## src/rtl/chess_clock_core.sv

```systemverilog
`default_nettype none
// ============================================================================
//  Module   : chess_clock_core
//  Brief    : N-player mm:ss chess clock with Fischer increment, pause/resume
//             and per-player flag-fall.
//  Revision : 1.0
// ============================================================================
module chess_clock_core #(
    parameter  int PLAYERS  = 2,
    parameter  int TICK_DIV = 100_000_000,
    parameter  int MAX_MIN  = 99,
    localparam int PW       = $clog2(PLAYERS)
) (
    input  logic                   clk,
    input  logic                   reset,
    input  logic [6:0]             cfg_min,
    input  logic [5:0]             cfg_inc,
    input  logic                   cfg_load,
    input  logic                   start,
    input  logic                   pause,
    input  logic                   move_done,
    output logic [2:0]             state,
    output logic                   ready,
    output logic [PW-1:0]          active,
    output logic [7*PLAYERS-1:0]   min_flat,
    output logic [6*PLAYERS-1:0]   sec_flat,
    output logic [PLAYERS-1:0]     flag,
    output logic                   tick
);
    localparam int              C_PREW        = $clog2(TICK_DIV);
    localparam logic [C_PREW-1:0] C_PRE_LAST  = C_PREW'(TICK_DIV - 1);
    localparam logic [7:0]      C_MAX_MIN     = 8'(MAX_MIN);
    localparam logic [PW-1:0]   C_LAST_PLAYER = PW'(PLAYERS - 1);

    // Encoding is {ready, OVER, PAUSED, RUN} so outputs come straight off the register
    localparam logic [3:0] S_IDLE   = 4'b0000;
    localparam logic [3:0] S_READY  = 4'b1000;
    localparam logic [3:0] S_RUN    = 4'b0001;
    localparam logic [3:0] S_PAUSED = 4'b0010;
    localparam logic [3:0] S_OVER   = 4'b0100;

    logic [3:0]         r_fsm;
    logic [C_PREW-1:0]  r_pre;
    logic [5:0]         r_inc;
    logic [PW-1:0]      r_active;
    logic [PLAYERS-1:0] r_flag;
    logic               r_tick;
    logic [6:0]         r_min [PLAYERS];
    logic [5:0]         r_sec [PLAYERS];

    logic          w_run;
    logic          w_tick_now;
    logic          w_flag_fall;
    logic [6:0]    w_cur_min, w_dec_min, w_base_min, w_inc_min, w_load_min;
    logic [5:0]    w_cur_sec, w_dec_sec, w_base_sec, w_inc_sec, w_load_inc;
    logic [6:0]    w_sum_sec;
    logic [7:0]    w_carry_min;
    logic [PW-1:0] w_next_active;

    assign w_run         = (r_fsm == S_RUN);
    assign w_tick_now    = w_run && (r_pre == C_PRE_LAST);
    assign w_load_min    = (cfg_min > 7'(MAX_MIN)) ? 7'(MAX_MIN) : cfg_min;
    assign w_load_inc    = (cfg_inc > 6'd59) ? 6'd59 : cfg_inc;
    assign w_next_active = (r_active == C_LAST_PLAYER) ? '0 : r_active + 1'b1;

    // Tick decrement first, then the increment is applied on top of the result
    always_comb begin
        w_cur_min = r_min[r_active];
        w_cur_sec = r_sec[r_active];
        w_dec_min = w_cur_min;
        w_dec_sec = w_cur_sec;
        if (w_cur_sec != 6'd0) begin
            w_dec_sec = w_cur_sec - 6'd1;
        end else if (w_cur_min != 7'd0) begin
            w_dec_min = w_cur_min - 7'd1;
            w_dec_sec = 6'd59;
        end
        w_flag_fall = w_tick_now && (w_dec_min == 7'd0) && (w_dec_sec == 6'd0);
        w_base_min  = w_tick_now ? w_dec_min : w_cur_min;
        w_base_sec  = w_tick_now ? w_dec_sec : w_cur_sec;

        w_sum_sec   = {1'b0, w_base_sec} + {1'b0, r_inc};
        w_inc_sec   = w_sum_sec[5:0];
        w_carry_min = {1'b0, w_base_min};
        if (w_sum_sec >= 7'd60) begin
            w_inc_sec   = 6'(w_sum_sec - 7'd60);
            w_carry_min = {1'b0, w_base_min} + 8'd1;
        end
        w_inc_min = w_carry_min[6:0];
        if (w_carry_min > C_MAX_MIN) begin
            w_inc_min = C_MAX_MIN[6:0];
            w_inc_sec = 6'd59;
        end
    end

    always_ff @(posedge clk or negedge reset) begin
        if (!reset) begin
            r_fsm    <= S_IDLE;
            r_pre    <= '0;
            r_inc    <= '0;
            r_active <= '0;
            r_flag   <= '0;
            r_tick   <= 1'b0;
            for (int i = 0; i < PLAYERS; i++) begin
                r_min[i] <= '0;
                r_sec[i] <= '0;
            end
        end else begin
            r_tick <= w_tick_now;
            if (w_run) begin
                if (w_flag_fall) begin
                    r_min[r_active]  <= '0;
                    r_sec[r_active]  <= '0;
                    r_flag[r_active] <= 1'b1;
                    r_pre            <= '0;
                    r_fsm            <= S_OVER;
                end else begin
                    if (move_done) begin
                        r_min[r_active] <= w_inc_min;
                        r_sec[r_active] <= w_inc_sec;
                        r_active        <= w_next_active;
                        r_pre           <= '0;
                    end else begin
                        r_min[r_active] <= w_base_min;
                        r_sec[r_active] <= w_base_sec;
                        r_pre           <= w_tick_now ? '0 : r_pre + 1'b1;
                    end
                    if (pause) begin
                        r_fsm <= S_PAUSED;
                    end
                end
            end else if (cfg_load && (cfg_min != 7'd0)) begin
                for (int i = 0; i < PLAYERS; i++) begin
                    r_min[i] <= w_load_min;
                    r_sec[i] <= '0;
                end
                r_inc    <= w_load_inc;
                r_active <= '0;
                r_flag   <= '0;
                r_pre    <= '0;
                r_fsm    <= S_READY;
            end else if (start && ((r_fsm == S_READY) || (r_fsm == S_PAUSED))) begin
                r_fsm <= S_RUN;
            end
        end
    end

    assign state  = r_fsm[2:0];
    assign ready  = r_fsm[3];
    assign active = r_active;
    assign flag   = r_flag;
    assign tick   = r_tick;

    for (genvar gi = 0; gi < PLAYERS; gi++) begin : g_pack
        assign min_flat[7*gi +: 7] = r_min[gi];
        assign sec_flat[6*gi +: 6] = r_sec[gi];
    end
endmodule
`default_nettype wire
```

## config.mk

```make
export PLATFORM = ihp-sg13g2
export DESIGN_NAME = chess_clock_core
export DESIGN_NICKNAME = d
export VERILOG_FILES = /design/src/rtl/chess_clock_core.sv
export SDC_FILE = /design/constraint.sdc
export NUM_CORES = 1
export LEC_CHECK = 0
export BUFFER_PORTS_ARGS = -buffer_cell sg13g2_buf_1
export CORE_UTILIZATION = 60
export DETAILED_ROUTE_END_ITERATION = 10
export GPL_TIMING_DRIVEN = 0
export PLACE_DENSITY = 0.81
export SLEW_MARGIN = 30
export SYNTH_ARGS = -nofsm -noshare
export SYNTH_HDL_FRONTEND = slang
export SYNTH_SLANG_ARGS = --single-unit
```

## constraint.sdc

```tcl
create_clock -name clk -period 6.9 [get_ports clk]
set_input_delay 0.69 -clock clk [delete_from_list [all_inputs] [get_ports clk]]
set_output_delay 0.69 -clock clk [all_outputs]
set_load 0.05 [all_outputs]
```

## ihp-sg13g2_excerpts/config.mk

```make
# Some lines of ihp-sg13g2/config.mk
# A value set with ?= is a default, which the design's own settings replace.
export DONT_USE_CELLS += \
sg13g2_lgcp_1 \
sg13g2_sighold \
sg13g2_slgcp_1 \
sg13g2_dfrbp_2
export IO_PLACER_V ?= Metal2
export IO_PLACER_H ?= Metal3
export CORE_MARGIN ?= 17.5
export PLACE_DENSITY ?= 0.65
export MIN_ROUTING_LAYER    ?= Metal2
export MAX_ROUTING_LAYER    ?= Metal5
```

## ihp-sg13g2_excerpts/tech.lef

```lef
# Some lines of ihp-sg13g2/lef/sg13g2_tech.lef
LAYER Metal2
  TYPE ROUTING ;
  DIRECTION VERTICAL ;
  PITCH 0.48 ;
  WIDTH 0.20 ;
END Metal2
LAYER Metal3
  TYPE ROUTING ;
  DIRECTION HORIZONTAL ;
  PITCH 0.42 ;
  WIDTH 0.20 ;
END Metal3
LAYER Metal4
  TYPE ROUTING ;
  DIRECTION VERTICAL ;
  PITCH 0.48 ;
  WIDTH 0.20 ;
END Metal4
LAYER Metal5
  TYPE ROUTING ;
  DIRECTION HORIZONTAL ;
  PITCH 0.42 ;
  WIDTH 0.20 ;
END Metal5
# Some lines of ihp-sg13g2/lef/sg13g2_stdcell.lef
SITE CoreSite
  CLASS CORE ;
  SIZE 0.48 BY 3.78 ;
END CoreSite
```

## ihp-sg13g2_excerpts/setRC.tcl

```tcl
# Some lines of ihp-sg13g2/setRC.tcl
# Resistance in kohm and capacitance in pF, per um of wire. Final timing uses extracted values instead.
set_layer_rc -layer Metal2 -resistance 2.53519E-03 -capacitance 1.69121E-04
set_layer_rc -layer Metal3 -resistance 1.54329E-03 -capacitance 1.82832E-04
set_layer_rc -layer Metal4 -resistance 6.31424E-04 -capacitance 1.66454E-04
set_layer_rc -layer Metal5 -resistance 6.84051E-04 -capacitance 8.57431E-05
set_wire_rc -signal -resistance 2.07259E-03 -capacitance 1.73072E-04
set_wire_rc -clock -resistance 2.48603E-03 -capacitance 1.44812E-04
```

## ihp-sg13g2_excerpts/cells.lib

```liberty
/* Excerpt of the cell library that the flow read, with its values unchanged. Cells: for some kinds
   of gate, the type with the most total area after synthesis. It also covers part of the worst
   setup path after synthesis. Delay tables are given for some arcs of that path, cut to the rows
   and columns near its slews and loads. Where several tables fit an arc's edges, the slowest sets
   its delay; tables that set no delay on this path are left out. Everything else is left out. */
/* ihp-sg13g2/lib/sg13g2_stdcell_typ_1p20V_25C.lib */
library (sg13g2_stdcell_typ_1p20V_25C) {
  delay_model : table_lookup;
  capacitive_load_unit (1,pf);
  leakage_power_unit : "1pW";
  time_unit : "1ns";
  voltage_unit : "1V";
  nom_temperature : 25;
  nom_voltage : 1.2;
  operating_conditions (sg13g2_stdcell_typ_1p20V_25C) {
    process : 1;
    temperature : 25;
    voltage : 1.2;
  }
  lu_table_template (TIMING_DELAY_7x7ds1) {
    variable_1 : input_net_transition;
    variable_2 : total_output_net_capacitance;
  }
  cell (sg13g2_a21oi_1) {
    area : 9.072;
    cell_leakage_power : 114.477;
    pin (Y) {
      direction : "output";
      function : "!((A1*A2)+B1)";
      max_capacitance : 0.3;
    }
    pin (A1) {
      direction : "input";
      capacitance : 0.00301392;
    }
    pin (A2) {
      direction : "input";
      capacitance : 0.00304949;
    }
    pin (B1) {
      direction : "input";
      capacitance : 0.00287829;
    }
  }
  cell (sg13g2_a221oi_1) {
    area : 14.5152;
    pin (Y) {
      direction : "output";
      function : "!((A1*A2)+(B1*B2)+C1)";
      max_capacitance : 0.3;
      timing () {
        related_pin : "A1";
        timing_sense : negative_unate;
        timing_type : combinational;
        when : "(A2 * B1 * !B2 * !C1)";
        cell_rise (TIMING_DELAY_7x7ds1) {
          index_1 ("0.0186, 0.0966");
          index_2 ("0.001, 0.0234");
          values ( \
            "0.10679, 0.30735", \
            "0.135137, 0.3378" \
          );
        }
      }
    }
    pin (A1) {
      direction : "input";
      capacitance : 0.00296655;
    }
    pin (A2) {
      direction : "input";
      capacitance : 0.00300247;
    }
    pin (B1) {
      direction : "input";
      capacitance : 0.00292453;
    }
    pin (B2) {
      direction : "input";
      capacitance : 0.00302059;
    }
    pin (C1) {
      direction : "input";
      capacitance : 0.0028559;
    }
  }
  cell (sg13g2_buf_4) {
    area : 14.5152;
    pin (X) {
      direction : "output";
      function : "A";
      max_capacitance : 1.2;
      timing () {
        related_pin : "A";
        timing_sense : positive_unate;
        timing_type : combinational;
        cell_fall (TIMING_DELAY_7x7ds1) {
          index_1 ("0.0186, 0.0966, 0.174");
          index_2 ("0.001, 0.0936");
          values ( \
            "0.0624446, 0.126646", \
            "0.0998451, 0.165055", \
            "0.124525, 0.191821" \
          );
        }
      }
    }
    pin (A) {
      direction : "input";
      capacitance : 0.00370215;
    }
  }
  cell (sg13g2_dfrbpq_1) {
    area : 48.9888;
    cell_leakage_power : 510.516;
    pin (Q) {
      direction : "output";
      function : "IQ";
      max_capacitance : 0.3;
      timing () {
        related_pin : "CLK";
        timing_sense : non_unate;
        timing_type : rising_edge;
        cell_rise (TIMING_DELAY_7x7ds1) {
          index_1 ("0.0186, 0.0966, 0.174");
          index_2 ("0.0234, 0.039, 0.0648");
          values ( \
            "0.221556, 0.264872, 0.336742", \
            "0.259702, 0.303134, 0.374646", \
            "0.28525, 0.328671, 0.400172" \
          );
        }
      }
    }
    pin (CLK) {
      direction : "input";
      capacitance : 0.00276968;
    }
    pin (D) {
      direction : "input";
      capacitance : 0.00141962;
    }
    pin (RESET_B) {
      direction : "input";
      capacitance : 0.00508666;
    }
    ff (IQ,IQN) {
      clear : "RESET_B'";
      clocked_on : "CLK";
      next_state : "D";
    }
  }
  cell (sg13g2_o21ai_1) {
    area : 9.072;
    cell_leakage_power : 126.64;
    pin (Y) {
      direction : "output";
      function : "!((A1+A2)*B1)";
      max_capacitance : 0.3;
    }
    pin (A1) {
      direction : "input";
      capacitance : 0.00337155;
    }
    pin (A2) {
      direction : "input";
      capacitance : 0.0033406;
    }
    pin (B1) {
      direction : "input";
      capacitance : 0.00320963;
    }
  }
  cell (sg13g2_or3_1) {
    area : 12.7008;
    pin (X) {
      direction : "output";
      function : "(A+B+C)";
      max_capacitance : 0.3;
      timing () {
        related_pin : "B";
        timing_sense : positive_unate;
        timing_type : combinational;
        cell_fall (TIMING_DELAY_7x7ds1) {
          index_1 ("0.0186, 0.0966");
          index_2 ("0.001, 0.0234, 0.039");
          values ( \
            "0.128107, 0.203094, 0.240933", \
            "0.156272, 0.231527, 0.269774" \
          );
        }
      }
    }
    pin (A) {
      direction : "input";
      capacitance : 0.00259423;
    }
    pin (B) {
      direction : "input";
      capacitance : 0.00252763;
    }
    pin (C) {
      direction : "input";
      capacitance : 0.00240308;
    }
  }
}
```

== Use of the excerpt's cells after synthesis ==
Instances and area
  dfrbpq_1: count 67, total area 3282.2 um^2
  o21ai_1: count 106, total area 961.6 um^2
  a21oi_1: count 54, total area 489.9 um^2
  a221oi_1: count 11, total area 159.7 um^2
  buf_4: count 5, total area 72.6 um^2
  or3_1: count 4, total area 50.8 um^2
  other types (31): count 466, total area 4490.0 um^2
  all cells: count 713, total area 9506.8 um^2

== Cell delays on the worst setup path before layout ==
OpenSTA, ideal clock, no wires.
Start of the path
  path kind: register -> register
  clock arrival at the launching flip-flop: 0.0000 ns
Arcs
  dfrbpq_1: timing arc CLK to Q, edges rise to rise, slew at the input 0.0000 ns, output load 0.0587 pF, arc delay 0.3107 ns, arrival at the output 0.3107 ns
  buf_8: timing arc A to X, edges rise to rise, slew at the input 0.2446 ns, output load 0.0357 pF, arc delay 0.1490 ns, arrival at the output 0.4597 ns
  mux2_1: timing arc S to X, edges rise to fall, slew at the input 0.0411 ns, output load 0.0022 pF, arc delay 0.1519 ns, arrival at the output 0.6116 ns
  buf_1: timing arc A to X, edges fall to fall, slew at the input 0.0396 ns, output load 0.0198 pF, arc delay 0.1081 ns, arrival at the output 0.7196 ns
  or2_1: timing arc A to X, edges fall to fall, slew at the input 0.0694 ns, output load 0.0077 pF, arc delay 0.1313 ns, arrival at the output 0.8509 ns
  nor3_2: timing arc C to Y, edges fall to rise, slew at the input 0.0422 ns, output load 0.0283 pF, arc delay 0.1779 ns, arrival at the output 1.0288 ns
  a221oi_1: timing arc A2 to Y, edges rise to fall, slew at the input 0.2118 ns, output load 0.0077 pF, arc delay 0.1561 ns, arrival at the output 1.1850 ns
  or2_1: timing arc B to X, edges fall to fall, slew at the input 0.1129 ns, output load 0.0096 pF, arc delay 0.1481 ns, arrival at the output 1.3331 ns
  o21ai_1: timing arc A1 to Y, edges fall to rise, slew at the input 0.0488 ns, output load 0.0039 pF, arc delay 0.0981 ns, arrival at the output 1.4312 ns
  buf_4: timing arc A to X, edges rise to rise, slew at the input 0.0773 ns, output load 0.0311 pF, arc delay 0.1271 ns, arrival at the output 1.5582 ns
  a21oi_2: timing arc A2 to Y, edges rise to fall, slew at the input 0.0496 ns, output load 0.0056 pF, arc delay 0.0620 ns, arrival at the output 1.6202 ns
  or3_1: timing arc A to X, edges fall to fall, slew at the input 0.0495 ns, output load 0.0036 pF, arc delay 0.1522 ns, arrival at the output 1.7724 ns
  buf_4: timing arc A to X, edges fall to fall, slew at the input 0.0361 ns, output load 0.0130 pF, arc delay 0.0792 ns, arrival at the output 1.8516 ns
  or3_1: timing arc B to X, edges fall to fall, slew at the input 0.0257 ns, output load 0.0036 pF, arc delay 0.1392 ns, arrival at the output 1.9908 ns
  buf_4: timing arc A to X, edges fall to fall, slew at the input 0.0367 ns, output load 0.0146 pF, arc delay 0.0806 ns, arrival at the output 2.0714 ns
  a221oi_1: timing arc A1 to Y, edges fall to rise, slew at the input 0.0269 ns, output load 0.0109 pF, arc delay 0.1985 ns, arrival at the output 2.2699 ns
  a221oi_1: timing arc B1 to Y, edges rise to fall, slew at the input 0.2043 ns, output load 0.0026 pF, arc delay 0.1118 ns, arrival at the output 2.3818 ns
  or4_1: timing arc A to X, edges fall to fall, slew at the input 0.0885 ns, output load 0.0066 pF, arc delay 0.2314 ns, arrival at the output 2.6131 ns
  o21ai_1: timing arc A1 to Y, edges fall to rise, slew at the input 0.0535 ns, output load 0.0014 pF, arc delay 0.0825 ns, arrival at the output 2.6956 ns
End of the path
  arrival time: 2.6956 ns
  data required time: 6.7732 ns
  setup slack: 4.0776 ns

==> out/results.ini <==
[status]
outcome=finished with violations
violations=fanout limit

[clock_network]
clock_latency_ns=0.33
ctsHoldBuffers=0
clock_path_buffers=2
cts_tree=done
path_clk_slew_ns=0.03
cts_setup_buffers=0
cts_made_buffers=17
cts_num_sinks=67
cts_resized=0
cts_htree_levels=4
cts-root-buf=buf_4

[yosys]
synth_area_leaders=dfrbpq_1 (35%), o21ai_1 (10%), a21oi_1 (5.2%)
ys_seq_elements=67
synth_most_common_cell=o21ai_1
synth_top_area_share_pct=34.5
ys_types=37
dominantRegCellSynth=dfrbpq_1
yosysSeqAreaShare_pct=34.5
yosysWarnings=1
syn-cell-area_sq_um=9510
synth_common_cells=o21ai_1 (106), dfrbpq_1 (67), nand2_1 (64)
synthesis.nets=732
synthCells=713
synth_top_cell_by_area=dfrbpq_1
syn_avg_cell_area_sq_um=13.3

[grt]
grt_antenna_before_repair=0
overflow=0
grt_pass1_wl_microns=36200
grt_pass1_vias=5542
grtUsageTotal_pct=11.9
grt_max_degree=17

[die]
io_pins=53
rows=32
well_tap_count=0
initial_core_util_pct=62.7
core-area_sq_um=15200
die_w_microns=161
fp.dieArea_sq_um=25900
fp.dieH_microns=161

[sta]
layout_setup_ws_ns=3.28
relSlewSlack_pct=81.0
fin_crit_sh_pct=52.4
max_clock_freq_mhz=276
period_needed_ns=3.62
skew_ns=0.0102
drv_fanout=1
hold_viol=0
setup-tns-final_ns=0
finalSetupViolations=0
report.final.slew_viol_count=0
rsz0062_at_grt=false
hold_ws_ns=0.284
tightest_slew_ns=0.476

[place]
post-place-ws_ns=3.43
placed_area_sq_um=10100
gp_congestion=0.486
port_buffers=51
hpwlAfterDp_microns=17600

[route]
wl_microns=22500
drt_pass1_iterations=4
routed_via_density=7.07
drc=0
wire_per_inst_microns=27.1
drt-initial-drc-count=522
vias=5871
ant_nets=0

[min_path]
min_path_cells=2
hp-class=flip-flop to flip-flop
hold_end=r_pre[16]$_DFFE_PN0P_
hp-start=r_pre[16]$_DFFE_PN0P_

[layout]
stdcell_area_sq_um=10600
fillers=758
nets=838
diodes=0
syn2layout_area_growth_pct=11.5
drive_gt1_share_pct=6.02

[critical_path]
crit_type=flip-flop to flip-flop
critPathRequiredTime_ns=7.11
critPathSlowestCell=a21oi_1
rr_worst_depth=23
crit_arrival_ns=3.82
rr_endpoint=sec_flat[1]$_DFFE_PN0P_
crit_buf_inv=11
crit_path_end_kind=flip-flop
path_common_cell=o21ai_1
r2r_start=active$_DFFE_PN0P_
cp-start-kind=flip-flop
cpLargestDelayFamily=buffers and inverters
r2r_setup_slack_ns=3.28
path_cells=buf_8 > buf_16 > buf_1 > buf_2 > buf_1 > inv_1 > a21oi_1 > nand3_1 > o21ai_1 > a21o_1 > o21ai_1 > buf_4 > nand4_1 > nand3_1 > or4_1 > buf_2 > a22oi_1 > buf_2 > buf_4 > buf_1 > a21oi_1 > o21ai_1 > o21ai_1
critPathMaxFanout=8
critical_path.max_stage_delay_ns=0.25

[run]
drv_cap=0

[power]
vdd_drop_max_mv=3.55
leakagePower_nw=338
p_per_area_nw_per_um2=132

how the worst max path moves through the flow:
stage | cells past startpoint | from | slack (ns) | end
after floorplan | 18 | active$_DFFE_PN0P_ | 4.08 | sec_flat[3]$_DFFE_PN0P_
after global placement | 18 | r_pre[13]$_DFFE_PN0P_ | 3.85 | sec_flat[1]$_DFFE_PN0P_
after detailed placement | 23 | active$_DFFE_PN0P_ | 3.43 | sec_flat[1]$_DFFE_PN0P_
after CTS | 23 | active$_DFFE_PN0P_ | 3.39 | sec_flat[1]$_DFFE_PN0P_
after global routing | 23 | active$_DFFE_PN0P_ | 3.05 | sec_flat[1]$_DFFE_PN0P_
final | 23 | active$_DFFE_PN0P_ | 3.28 | sec_flat[1]$_DFFE_PN0P_
cell families after synthesis:
group,count (synthesis),share of synthesized area (%)
mux,19,3.63
buf+inv,85,7.10
flops,67,34.5
simple gates,319,30.9
xor+xnor,11,1.68
compound gates,212,22.2
layer usage:
metal	up-vias	GRT usage [%]	wire, microns
Metal3	332	18.1	9980
Metal1	2824	-	-
Metal5	-	0	24
Metal4	4	0.648	1800
Metal2	2711	30.3	10700
state kept, by name, indices dropped and copies added (netlist names):
register and flops:
flag 2, tick 1, r_pre 27, active 1
sec_flat 12, r_inc 6, r_fsm 4, min_flat 14
cells in the final DEF, fill, tap and decap left out, types with 2 or more instances in the layout:
cell      instances
buf_1           127
o21ai_1         106
dfrbpq_1         67
nand2_1          64
nor2_1           60
a21oi_1          54
inv_1            41
nand3_1          38
and2_1           26
nand4_1          23
nor3_1           20
mux2_1           19
a21o_1           19
or2_1            18
buf_8            17
a22oi_1          17
nor4_1           15
xnor2_1          11
a221oi_1         11
buf_2            10
and4_1            9
nand2b_1          8
and3_1            8
nor2b_1           7
or4_1             6
buf_4             6
a21oi_2           5
or3_1             4
nor4_2            3
nor2_2            2
and3_2            2
nand3b_1          2
cell type report:
type,instances,area (sq um),area share [%]
clock inverters,13,70.8,0.667
inverters,28,152,1.44
flip-flops and latches,67,3280,31.0
clock buffers,17,392,3.70
plain buffers,57,523,4.93
multi-input cells,561,5550,52.4
repair buffers,87,631,5.96
where the power goes:
group	switching, mW	internal [mW]
clock network	0.122	0.180
logic	0.328	0.164
registers	0.0295	0.577
worst register-to-register path: cells and delay by family (launching register included):
| kind | cells | stage delay (ns) |
|---|---|---|
| buf+inv | 11 | 1.34 |
| simple gates | 4 | 0.68 |
| flops | 1 | 0.20 |
| compound gates | 8 | 1.26 |
metrics by stage:
step	total power, mW	util [%]	std cells
floorplan	0.954	-	713
global placement	1.06	65.2	764
detailed placement	1.09	66.9	800
CTS	1.39	70.0	830
global route	1.47	70.0	830
finish	1.40	70.0	830
Note: power is estimated with default switching activity, not from simulation.
